===== config.mk =====
export PLATFORM = ihp-sg13g2
export DESIGN_NAME = fm_sb_gearbox
export DESIGN_NICKNAME = d
export VERILOG_FILES = /design/src/rtl/fm_sb_pkg.sv /design/src/rtl/fm_sb_fifo.sv /design/src/rtl/fm_sb_gearbox.sv
export SDC_FILE = /design/constraint.sdc
export NUM_CORES = 1
export LEC_CHECK = 0
export BUFFER_PORTS_ARGS = -buffer_cell sg13g2_buf_4
export CORE_MARGIN = 25
export CORE_UTILIZATION = 40
export DETAILED_ROUTE_END_ITERATION = 8
export GPL_TIMING_DRIVEN = 0
export PLACE_DENSITY = 0.59
export SKIP_CTS_REPAIR_TIMING = 1
export SLEW_MARGIN = 5
export SYNTH_ARGS = -nofsm -noshare
export SYNTH_HDL_FRONTEND = slang
export SYNTH_SLANG_ARGS = --single-unit

===== constraint.sdc =====
create_clock -name spy_clock -period 4.05 [get_ports spy_clock]
set_input_delay 0.81 -clock spy_clock [delete_from_list [all_inputs] [get_ports spy_clock]]
set_output_delay 0.81 -clock spy_clock [all_outputs]
set_load 0.005 [all_outputs]

===== src/rtl/fm_sb_pkg.sv =====
// Shared fast-monitoring spy-buffer definitions: pb_mode encodings, capture states and
// the beats-per-sample helper.
package fm_sb_pkg;

  typedef enum logic [1:0] {
    PbOff  = 2'b00,
    PbCont = 2'b01,
    PbTrig = 2'b10,
    PbRsvd = 2'b11
  } pb_mode_e;

  typedef enum logic [1:0] {
    StIdle,
    StArmed,
    StCapture,
    StFrozen
  } sb_state_e;

  function automatic int unsigned fm_sb_nw(input int unsigned sb_dw, input int unsigned axi_dw);
    return (sb_dw + axi_dw - 1) / axi_dw;
  endfunction

  // Reserved encoding behaves as disabled.
  function automatic sb_state_e fm_sb_mode_state(input logic [1:0] mode);
    case (mode)
      PbCont:  return StCapture;
      PbTrig:  return StArmed;
      default: return StIdle;
    endcase
  endfunction

endpackage


===== src/rtl/fm_sb_fifo.sv =====
// Sample store for the spy buffer: Depth x Width circular buffer with wrapping pointers
// and an occupancy count. A push while full is dropped even if a pop happens alongside.
module fm_sb_fifo #(
  parameter int unsigned Width = 51,
  parameter int unsigned Depth = 16,
  localparam int unsigned Aw   = $clog2(Depth),
  localparam int unsigned Fw   = $clog2(Depth) + 1
) (
  input  logic             clk_i,
  input  logic             rst_ni,
  input  logic             flush_i,
  input  logic             push_i,
  input  logic [Width-1:0] data_i,
  input  logic             pop_i,
  output logic [Width-1:0] data_o,
  output logic [Fw-1:0]    fill_o,
  output logic             full_o,
  output logic             empty_o
);

  logic [Width-1:0] mem_q [Depth];
  logic [Aw-1:0]    wptr_q, wptr_d, rptr_q, rptr_d;
  logic [Fw-1:0]    fill_q, fill_d;
  logic             push_ok, pop_ok;

  always_comb begin
    full_o  = fill_q == Fw'(Depth);
    empty_o = fill_q == '0;
    push_ok = push_i && !full_o && !flush_i;
    pop_ok  = pop_i && !empty_o && !flush_i;
    wptr_d  = wptr_q;
    rptr_d  = rptr_q;
    fill_d  = fill_q;
    if (flush_i) begin
      wptr_d = '0;
      rptr_d = '0;
      fill_d = '0;
    end else begin
      if (push_ok) wptr_d = wptr_q + 1'b1;
      if (pop_ok)  rptr_d = rptr_q + 1'b1;
      fill_d = fill_q + Fw'(push_ok) - Fw'(pop_ok);
    end
  end

  always_ff @(posedge clk_i or negedge rst_ni) begin
    if (!rst_ni) begin
      wptr_q <= '0;
      rptr_q <= '0;
      fill_q <= '0;
    end else begin
      wptr_q <= wptr_d;
      rptr_q <= rptr_d;
      fill_q <= fill_d;
    end
  end

  always_ff @(posedge clk_i) begin
    if (push_ok) mem_q[wptr_q] <= data_i;
  end

  assign data_o = mem_q[rptr_q];
  assign fill_o = fill_q;

endmodule


===== src/rtl/fm_sb_gearbox.sv =====
// Spy buffer front end: captures monitored samples in continuous or triggered mode and
// serialises each into AXI_DW beats. Optional overflow counter: FM_SB_OVF_CNT_EN.
module fm_sb_gearbox
  import fm_sb_pkg::*;
#(
  parameter int unsigned SB_DW  = 51,
  parameter int unsigned AXI_DW = 32,
  parameter int unsigned DEPTH  = 16,
  localparam int unsigned FW    = $clog2(DEPTH) + 1
) (
  input  logic              spy_clock,
  input  logic              spy_resetn,
  input  logic [1:0]        pb_mode,
  input  logic [SB_DW-1:0]  fm_data,
  input  logic              fm_vld,
  input  logic              trig,
  output logic [AXI_DW-1:0] axi_data,
  output logic              axi_vld,
  output logic              axi_last,
  input  logic              axi_rdy,
  output logic [FW-1:0]     fill,
  output logic              frozen
`ifdef FM_SB_OVF_CNT_EN
  ,
  output logic [15:0]       ovf_cnt
`endif
);

  localparam int unsigned NW = fm_sb_nw(SB_DW, AXI_DW);
  localparam int unsigned BW = (NW > 1) ? $clog2(NW) : 1;

  sb_state_e           state_q, state_d;
  logic [1:0]          mode_q;
  logic [BW-1:0]       beat_q, beat_d;
  logic                mode_chg, flush, wr_req, push, pop, full, empty;
  logic                last_beat, accept, fill_to_full;
  logic [SB_DW-1:0]    rd_data;
  logic [NW*AXI_DW-1:0] rd_pad;

  assign mode_chg = pb_mode != mode_q;

  fm_sb_fifo #(
    .Width (SB_DW),
    .Depth (DEPTH)
  ) u_fifo (
    .clk_i   (spy_clock),
    .rst_ni  (spy_resetn),
    .flush_i (flush),
    .push_i  (push),
    .data_i  (fm_data),
    .pop_i   (pop),
    .data_o  (rd_data),
    .fill_o  (fill),
    .full_o  (full),
    .empty_o (empty)
  );

  always_ff @(posedge spy_clock or negedge spy_resetn) begin
    if (!spy_resetn) begin
      state_q <= StIdle;
      mode_q  <= PbOff;
      beat_q  <= '0;
    end else begin
      state_q <= state_d;
      mode_q  <= pb_mode;
      beat_q  <= beat_d;
    end
  end

  always_comb begin
    state_d = state_q;
    beat_d  = beat_q;
    if (mode_chg) begin
      state_d = fm_sb_mode_state(pb_mode);
      beat_d  = '0;
    end else begin
      if (accept) beat_d = last_beat ? '0 : beat_q + 1'b1;
      case (state_q)
        StArmed:   if (trig) state_d = StCapture;
        StCapture: if (mode_q == PbTrig && fill_to_full) state_d = StFrozen;
        StFrozen:  if (pop && fill == FW'(1)) state_d = StArmed;
        default:   ;
      endcase
    end
  end

  always_comb begin
    wr_req = 1'b0;
    case (state_q)
      StCapture: wr_req = fm_vld;
      StArmed:   wr_req = fm_vld && trig;
      default:   ;
    endcase
    wr_req    = wr_req && !mode_chg;
    flush     = mode_chg || state_q == StIdle;
    push      = wr_req && !full;
    axi_vld   = !empty;
    last_beat = beat_q == BW'(NW - 1);
    axi_last  = axi_vld && last_beat;
    accept    = axi_vld && axi_rdy;
    pop       = accept && last_beat && !mode_chg;
    // Full test uses the pre-pop count, so a simultaneous pop cannot make room.
    fill_to_full = (fill == FW'(DEPTH)) || (fill == FW'(DEPTH - 1) && push && !pop);
    rd_pad              = '0;
    rd_pad[SB_DW-1:0]   = rd_data;
    axi_data = axi_vld ? rd_pad[beat_q*AXI_DW +: AXI_DW] : '0;
    frozen   = state_q == StFrozen;
  end

`ifdef FM_SB_OVF_CNT_EN
  logic [15:0] ovf_q;

  always_ff @(posedge spy_clock or negedge spy_resetn) begin
    if (!spy_resetn) begin
      ovf_q <= '0;
    end else if (wr_req && full && state_q == StCapture && ovf_q != 16'hFFFF) begin
      ovf_q <= ovf_q + 16'd1;
    end
  end

  assign ovf_cnt = ovf_q;
`endif

endmodule


==> qor.yml, run 1 <==
outcome:
  status: "finished with violations"
  violations: "max-fanout violations"
final_layout:
  drive_above_1_share: 0.0923
  multi_input_area_sq_um: 26100
  layout.cells.non_filler: 3630
  final_common_cell: "mux2_1"
  regArea_sq_um: 40900
  fin_nets: 3682
  areaGrowthSynthToFinish_pct: 19.7
  antenna_cells: 0
  fin_area_sq_um: 85200
  fillers: 9375
  mostFrequentLayoutCells: "mux2_1 (853), dfrbpq_1 (834), tiehi (816)"
timing:
  whs_ns: 0.315
  rsz0062_at_grt: "false"
  slew_viol_final: 0
  fin_crit_sh: 0.911
  final-setup-viol-count: 0
  fanout_violations: 1
  max_freq_mhz: 271
  tightest_slew_ns: 0.637
  slew_headroom: 0.746
  setup_slack_ns: 0.361
  fin_crit_ns: 3.69
  fin_skew_ns: 0.0209
  hold_viol: 0
detailed_routing:
  dr.pass1.iters: 4
  vias: 23030
  drt_iter0_markers: 1253
  drc: 0
  via_per_inst: 6.34
  drt-wirelength-per-cell_microns: 47.2
  wl_microns: 171000
  ant_nets: 0
clock_tree:
  h-tree-depth: 4
  path_clk_slew_ns: 0.03
  clk_latency_ns: 0.37
  cts.sinks: 834
  cts_made_buffers: 122
  cts_root_buf: "buf_16"
  cts.path.max_buffers: 3
  cts_tree: "done"
job:
  max-cap-violations: 0
die:
  die_y_microns: 472
  io_pins: 98
  die_area_sq_um: 223000
  tap_cells: 0
  die_x_microns: 472
  coreArea_sq_um: 177000
  start_util: 0.403
  row_count: 111
logic_synthesis:
  syn_inst: 2434
  ys_ff_latch: 834
  syn_avg_cell_area_sq_um: 29.2
  synth.largest_area_cell: "dfrbpq_1"
  ys_seq_area_frac: 0.574
  synth_comb_area_leader: "multiplexers"
  synthSimpleGateAreaFrac: 0.0145
  synth_compound_area_frac: 0.0148
  muxShareOfSynthArea: 0.336
  synthDistinctLibCells: 35
  synthXorXnorAreaFrac: 0.00204
  synth_top_area_share: 0.574
  netlist_area_sq_um: 71200
  yosys-top-cells-area: "dfrbpq_1 (57%), mux2_1 (22%), mux4_1 (12%), buf_8 (1.8%), buf_1 (1.6%)"
  yosys_warnings: 1
placed_design:
  place_ws_ns: 0.273
  placed_area_sq_um: 79200
  gp_routability_congestion: 0.485
  placed_cells: 3500
  port_buffers: 45
  post-dp-hpwl_microns: 134000
hold_path:
  min_path_cells: 1
  worstHoldPathType: "flip-flop to flip-flop"
global_route:
  grt_pass1_vias: 24970
  grt_pass1_wl_microns: 237000
  grt_overflow: 0
  grt_start_max_net_pins: 17
  antenna_found_initial: 3
  grtUsageTotal: 0.0984
power:
  cellPowerDensity_nw_per_um2: 230
  ir_worst_vdd_mv: 2.96
  power_mw: 19.6
  leakagePower_nw: 6340
critical_path:
  worst_ep_required_time_ns: 3.24
  worstPathMaxFanout: 8
  crit_path_start_kind: "flip-flop"
  reg2regPathDepth: 13
  critical_path_class: "flip-flop to output port"
  arrival_ns: 2.88
  worst_setup_path_end_kind: "output port"
==> critical path, stage by stage (launching register included) <==
cell and delay, ns:
dfrbpq_1 0.17, buf_1 0.09, buf_2 0.10, buf_1 0.30, buf_2 0.22, buf_1 0.38, buf_1 0.28, buf_1 0.34
mux4_1 0.22, mux4_1 0.21, and2_1 0.11, buf_4 0.08
==> registers in the layout, indices dropped and copies added (netlist names) <==
| register | cells |
|---|---|
| mode_q | 2 |
| u_fifo.rptr_q | 4 |
| beat_q | 1 |
| u_fifo.wptr_q | 4 |
| u_fifo.mem_q | 816 |
| state_q | 2 |
| u_fifo.fill_o | 5 |
==> power by group <==
| part | internal [mW] | switching [mW] | total [mW] |
|---|---|---|---|
| combinational | 0.446 | 0.418 | 0.864 |
| sequential | 11.5 | 0.0890 | 11.6 |
| clock | 4.65 | 2.48 | 7.14 |
==> area by class of cell <==
type / instances / area share
clock buffer: 130 / 0.0692
sequential: 834 / 0.480
multi-input combinational: 1293 / 0.307
tie: 816 / 0.0695
timing repair buffer: 251 / 0.0255
inverter: 11 / 0.000703
buffer: 295 / 0.0483
==> per-layer routing <==
metal	track usage	part of all wire	vias to the layer above	wire length, microns
Metal1	-	-	11488	-
Metal3	0.160	0.45	362	77000
Metal4	0.00341	0.022	14	3750
Metal5	0.000591	0.0021	-	367
Metal2	0.236	0.53	11166	90100
==> final timing paths <==
check | slack [ns] | from | to
max in group asynchronous | 3.09 | spy_resetn | u_fifo.wptr_q[1]$_DFFE_PN0P_
min reg2reg | 0.31 | u_fifo.mem_q[13][5]$_DFFE_PP_ | u_fifo.mem_q[13][5]$_DFFE_PP_
max | 0.36 | u_fifo.rptr_q[1]$_DFFE_PN0P_ | axi_data[28]
max reg2reg | 1.77 | state_q[0]$_DFFE_PN0P_ | u_fifo.mem_q[14][0]$_DFFE_PP_
min | 0.31 | u_fifo.mem_q[13][5]$_DFFE_PP_ | u_fifo.mem_q[13][5]$_DFFE_PP_
min in group asynchronous | 0.63 | spy_resetn | u_fifo.fill_o[4]$_DFF_PN0_
==> per-stage QoR <==
stage,util,setup TNS (ns)
after global routing,0.482,0
after detailed placement,0.449,0
after global placement,0.440,0
final,0.482,0
after floorplan,-,0
after CTS,0.482,-1.59
==> Yosys cell counts (all sizes together) <==
master	number
a22oi	50
nor2b	6
nand3b	2
or2	4
nand2	18
nor3	1
nand4	11
nand2b	8
and4	1
or4	2
or3	1
and3	2
a21oi	22
xor2	5
mux4	221
mux2	853
inv	11
nand3	17
tiehi	1
nor4	3
a21o	16
dfrbpq	834
o21ai	5
nor2	13
xnor2	5
buf	295
and2	23
a221oi	4
==> logic make-up (layout without fill, tap and decap cells) <==
family,after synthesis,count (layout)
AOI/OAI and AO/OA,97,97
xor gates and xnor gates,10,10
buffers and inverters,306,687
DFF,834,834
muxes,1074,1074
other,1,816
and+or+nand+nor,112,112
Note: power is estimated with default switching activity, not from simulation.
==> run 2, diff against run 1 <==
CORE_ASPECT_RATIO = 1.1   (was not set)
==> qor.yml, run 2 (synthesized netlist as in run 1, its figures left out) <==
outcome:
  status: "finished with violations"
  violations: "max-fanout violations"
timing:
  tightest_slew_ns: 0.603  # -0.0340 ns
  final-setup-viol-count: 0  # unchanged
  fin_skew_ns: 0.0131  # -0.00778 ns
  fin_crit_sh: 0.925  # +0.0138
  fin_crit_ns: 3.74  # +0.0558 ns
  hold_viol: 0  # unchanged
  finalSetupTns_ns: 0  # unchanged
  rsz0062_at_grt: "false"
  slew_viol_final: 0  # unchanged
  slew_headroom: 0.759  # +0.0136
  whs_ns: 0.314  # -0.000343 ns
  max_freq_mhz: 267  # -1.5%
  setup_slack_ns: 0.306  # -0.0558 ns
  fanout_violations: 1  # unchanged
placed_design:
  post-dp-hpwl_microns: 134000  # -0.13%
  placed_cells: 3500  # unchanged
  gp_routability_congestion: 0.489  # +0.78%
  place_ws_ns: 0.230  # -0.0433 ns
  port_buffers: 45  # unchanged
detailed_routing:
  via_per_inst: 6.33  # -0.30%
  ant_nets: 0  # unchanged
  drt-metal2-wl_microns: 91700  # +1.9%
  dr_wl_metal3_microns: 75200  # -2.4%
  vias: 22961  # -0.30%
  wl_metal4_microns: 4550  # +21%
  dr.pass1.iters: 5  # +1
  drt-wirelength-per-cell_microns: 47.3  # +0.33%
  wl_microns: 172000  # +0.33%
  drc: 0  # unchanged
  drt_iter0_markers: 1216  # -3.0%
clock_tree:
  cts_tree: "done"
  path_clk_slew_ns: 0.03  # about the same
  cts_made_buffers: 122  # unchanged
  cts_root_buf: "buf_16"
  clk_latency_ns: 0.37  # about the same
  cts.sinks: 834  # unchanged
  cts.path.max_buffers: 3  # unchanged
  h-tree-depth: 4  # unchanged
final_layout:
  fin_nets: 3682  # unchanged
  largest_reg_flops: 816  # unchanged
  mostFrequentLayoutCells: "mux2_1 (853), dfrbpq_1 (834), tiehi (816)"
  drive_above_1_share: 0.0912  # -0.00110
  antenna_cells: 0  # unchanged
  max_flop_register: "u_fifo.mem_q"
  fillers: 9293  # -0.87%
  regArea_sq_um: 40900  # unchanged
  layout.cells.non_filler: 3630  # unchanged
  multi_input_area_sq_um: 26100  # about the same
  final_common_cell: "mux2_1"
  areaGrowthSynthToFinish_pct: 19.6  # about the same
power:
  power.switching_mw: 3.00  # +0.34%
  p_sw_frac: 0.153  # +0.000442
  power_mw: 19.6  # about the same
  comb_power_share: 0.044  # about the same
  p_seq_frac: 0.591  # about the same
  ir_worst_vdd_mv: 4.91  # +66%
  leakagePower_nw: 6300  # -0.57%
  cellPowerDensity_nw_per_um2: 230  # about the same
  power.internal_mw: 16.6  # about the same
  clockPowerShare: 0.365  # about the same
die:
  die_y_microns: 492  # +4.4%
  start_util: 0.404  # +0.00154
  die_x_microns: 452  # -4.2%
  coreArea_sq_um: 176000  # -0.38%
  io_pins: 98  # unchanged
  tap_cells: 0  # unchanged
  row_count: 116  # +4.5%
  die_area_sq_um: 223000  # about the same
critical_path:
  worstPathMaxFanout: 8  # unchanged
  arrival_ns: 2.93  # +0.05 ns
  worst_ep_required_time_ns: 3.24  # about the same
  crit_path_start_kind: "flip-flop"
  critical_path_class: "flip-flop to output port"
  worst_setup_path_end_kind: "output port"
global_route:
  grt_pass1_vias: 24654  # -1.3%
  grt_pass1_wl_microns: 237000  # -0.28%
  grt_overflow: 0  # unchanged
  antenna_found_initial: 5  # +2
  grtUsageTotal: 0.0989  # +0.000498
  grt_start_max_net_pins: 17  # unchanged
job:
  max-cap-violations: 0  # unchanged
hold_path:
  worstHoldPathType: "flip-flop to flip-flop"
## run 2: cell count changes in the layout (fill, tap and decap cells not counted)
cell     change
buf_2        -2
buf_1        +2
a21oi_2      -2
a21oi_1      +2
## run 2: cell type report
class / count / area share
repair buffers: 251 / 0.0255
clock buffers: 130 / 0.0693
multi-input cells: 1293 / 0.307
flip-flops and latches: 834 / 0.480
plain buffers: 295 / 0.0483
inverters: 11 / 0.000703
tie cells: 816 / 0.0696
## run 2: metrics by stage
step | instance area [sq um] | util
final | 85100 | 0.484
after global routing | 85100 | 0.484
after CTS | 85100 | 0.484
after detailed placement | 79200 | 0.450
after global placement | 77700 | 0.442
after floorplan | 77100 | -
## run 2: path summary, 6_finish.rpt
kind | end | slack [ns] | start | cells past startpoint
worst max register to register | u_fifo.mem_q[13][40]$_DFFE_PP_ | 1.73 | state_q[0]$_DFFE_PN0P_ | 13
worst min-delay path | u_fifo.mem_q[13][5]$_DFFE_PP_ | 0.31 | u_fifo.mem_q[13][5]$_DFFE_PP_ | 1
min in group asynchronous | u_fifo.fill_o[4]$_DFF_PN0_ | 0.64 | spy_resetn | 1
worst max-delay path | axi_data[31] | 0.31 | u_fifo.rptr_q[1]$_DFFE_PN0P_ | 11
worst min register to register | u_fifo.mem_q[13][5]$_DFFE_PP_ | 0.31 | u_fifo.mem_q[13][5]$_DFFE_PP_ | 1
max in group asynchronous | u_fifo.rptr_q[0]$_DFFE_PN0P_ | 3.08 | spy_resetn | 2
## run 2: metal layers
metal,track usage,vias to the layer above,share of wire
Metal5,0.000382,-,0.0017
Metal4,0.00531,16,0.026
Metal3,0.158,406,0.44
Metal2,0.240,11046,0.53
Metal1,-,11493,-
## run 2: critical path: stages, from the launching register on
cell      delay (ns)
dfrbpq_1        0.17
buf_1           0.08
buf_2           0.09
buf_1           0.30
buf_2           0.22
buf_1           0.38
buf_1           0.28
buf_1           0.37
mux4_1          0.23
mux4_1          0.20
and2_1          0.13
buf_4           0.10
## run 2: power by group through the flow
stage / clock, mW / sequential, mW / combinational (mW)
2_1_floorplan: 0 / 11.6 / 0.629
3_3_place_gp: 0 / 11.7 / 0.820
3_5_place_dp: 0 / 11.7 / 0.851
4_1_cts: 7.16 / 11.6 / 0.856
5_1_grt: 7.45 / 11.6 / 0.941
6_report: 7.15 / 11.6 / 0.867
==> run 3, diff against run 2 <==
clock period = 4.3 ns   (was 4.05 ns; I/O delays follow)
==> qor.yml, run 3 (synthesized netlist as in run 1, its figures left out) <==
detailed_routing:
  via_per_inst: 6.33  # about the same
  ant_nets: 0  # unchanged
  vias: 22984  # +0.10%
  drt-wirelength-per-cell_microns: 47.3  # about the same
  drt_iter0_markers: 1235  # +1.6%
  wl_microns: 172000  # about the same
  dr.pass1.iters: 5  # unchanged
  drc: 0  # unchanged
final_layout:
  max_flop_register: "u_fifo.mem_q"
  utilization: 0.484  # about the same
  mostFrequentLayoutCells: "mux2_1 (853), dfrbpq_1 (834), tiehi (816)"
  fin_area_sq_um: 85100  # about the same
  drive_above_1_share: 0.0887  # -0.00248
  fillers: 9289  # -0.043%
  areaGrowthSynthToFinish_pct: 19.6  # about the same
  final_common_cell: "mux2_1"
  layout.cells.non_filler: 3631  # +0.028%
  largest_reg_flops: 816  # unchanged
  regArea_sq_um: 40900  # unchanged
  multi_input_area_sq_um: 26100  # unchanged
  fin_nets: 3682  # unchanged
timing:
  whs_ns: 0.314  # -0.000201 ns
  slew_headroom: 0.736  # -0.0233
  tightest_slew_ns: 0.662  # +0.0584 ns
  setup_slack_ns: 0.282  # -0.0230 ns
  finalSetupTns_ns: 0  # unchanged
  final-setup-viol-count: 0  # unchanged
  rsz0062_at_grt: "false"
  fin_crit_ns: 4.02
  fanout_violations: 2  # +1
  slew_viol_final: 0  # unchanged
  max_freq_mhz: 249
  fin_skew_ns: 0.0120  # -0.00107 ns
  hold_viol: 0  # unchanged
  fin_crit_sh: 0.934
clock_tree:
  h-tree-depth: 4  # unchanged
  cts_made_buffers: 122  # unchanged
  path_clk_slew_ns: 0.03  # about the same
  cts_tree: "done"
  cts_root_buf: "buf_16"
  clk_latency_ns: 0.37  # about the same
  cts.path.max_buffers: 3  # unchanged
  cts.sinks: 834  # unchanged
global_route:
  grt_overflow: 0  # unchanged
  antenna_found_initial: 5  # unchanged
  grt_start_max_net_pins: 17  # unchanged
  grt_pass1_wl_microns: 237000  # unchanged
  grt_pass1_vias: 24654  # unchanged
  grtUsageTotal: 0.0989  # unchanged
critical_path:
  crit_top_cell: "buf_1"
  crit_chain: "buf_1 -> buf_2 -> buf_1 -> buf_2 -> buf_1 -> buf_2 -> buf_1 -> mux4_1 -> a22oi_1 -> a21oi_1 -> a21o_1 -> buf_4"
  cp_slowest_cell: "buf_1"
  worst_setup_path_end_kind: "output port"
  worstPathMaxFanout: 8  # unchanged
  path_buf_inv: 8  # unchanged
  critical_path_class: "flip-flop to output port"
  arrival_ns: 3.16  # +0.23 ns
  crit_path_start_kind: "flip-flop"
  worst_ep_required_time_ns: 3.44  # +0.20 ns
  max_stage_delay_ns: 0.47  # +0.09 ns
  path_delay_family: "buffers and inverters"
die:
  coreArea_sq_um: 176000  # unchanged
  die_area_sq_um: 223000  # unchanged
  die_x_microns: 452  # unchanged
  start_util: 0.404  # unchanged
  tap_cells: 0  # unchanged
  die_y_microns: 492  # unchanged
  row_count: 116  # unchanged
  io_pins: 98  # unchanged
power:
  power_mw: 18.5  # -5.8%
  cellPowerDensity_nw_per_um2: 217  # -5.8%
  comb_power_share: 0.044  # about the same
  ir_worst_vdd_mv: 4.65  # -5.3%
  power.switching_mw: 2.82  # -5.9%
  p_sw_frac: 0.153  # -0.000158
  leakagePower_nw: 6300  # about the same
  p_seq_frac: 0.591  # about the same
  clockPowerShare: 0.365  # about the same
  power.internal_mw: 15.6  # -5.8%
placed_design:
  place_ws_ns: 0.430  # +0.200 ns
  port_buffers: 45  # unchanged
  post-dp-hpwl_microns: 134000  # unchanged
  gp_routability_congestion: 0.489  # unchanged
  placed_area_sq_um: 79200  # unchanged
  placed_cells: 3500  # unchanged
outcome:
  status: "finished with violations"
  violations: "max-fanout violations"
hold_path:
  worstHoldPathType: "flip-flop to flip-flop"
job:
  max-cap-violations: 0  # unchanged
-- run 3: cell type report --
cell class / instances / area share
clock buffer: 130 / 0.0693
timing repair buffer: 251 / 0.0253
tie: 816 / 0.0696
antenna: 1 / 0.0000639
sequential: 834 / 0.480
multi-input combinational: 1293 / 0.307
inverter: 11 / 0.000703
buffer: 295 / 0.0483
-- run 3: per-layer routing --
layer | track usage | wire, microns | up-vias
Metal2 | 0.240 | 91500 | 11051
Metal1 | - | - | 11502
Metal4 | 0.00531 | 4760 | 20
Metal5 | 0.000382 | 363 | -
Metal3 | 0.158 | 75200 | 411
-- run 3: final timing paths --
check,startpoint,end,slack [ns],cells past startpoint
max in group asynchronous,spy_resetn,u_fifo.fill_o[2]$_DFF_PN0_,3.28,2
setup / recovery,u_fifo.rptr_q[1]$_DFFE_PN0P_,axi_data[14],0.28,12
hold / removal,u_fifo.mem_q[5][4]$_DFFE_PP_,u_fifo.mem_q[5][4]$_DFFE_PP_,0.31,1
setup reg to reg,state_q[0]$_DFFE_PN0P_,u_fifo.mem_q[13][40]$_DFFE_PP_,1.98,13
min in group asynchronous,spy_resetn,u_fifo.fill_o[4]$_DFF_PN0_,0.69,1
hold reg to reg,u_fifo.mem_q[5][4]$_DFFE_PP_,u_fifo.mem_q[5][4]$_DFFE_PP_,0.31,1
-- run 3: power by group through the flow --
stage / registers [mW] / logic (mW) / clock network [mW]
after floorplan: 11.0 / 0.592 / 0
after global placement: 11.0 / 0.772 / 0
after detailed placement: 11.0 / 0.801 / 0
after CTS: 10.9 / 0.806 / 6.74
after global routing: 10.9 / 0.887 / 7.02
final: 10.9 / 0.814 / 6.73
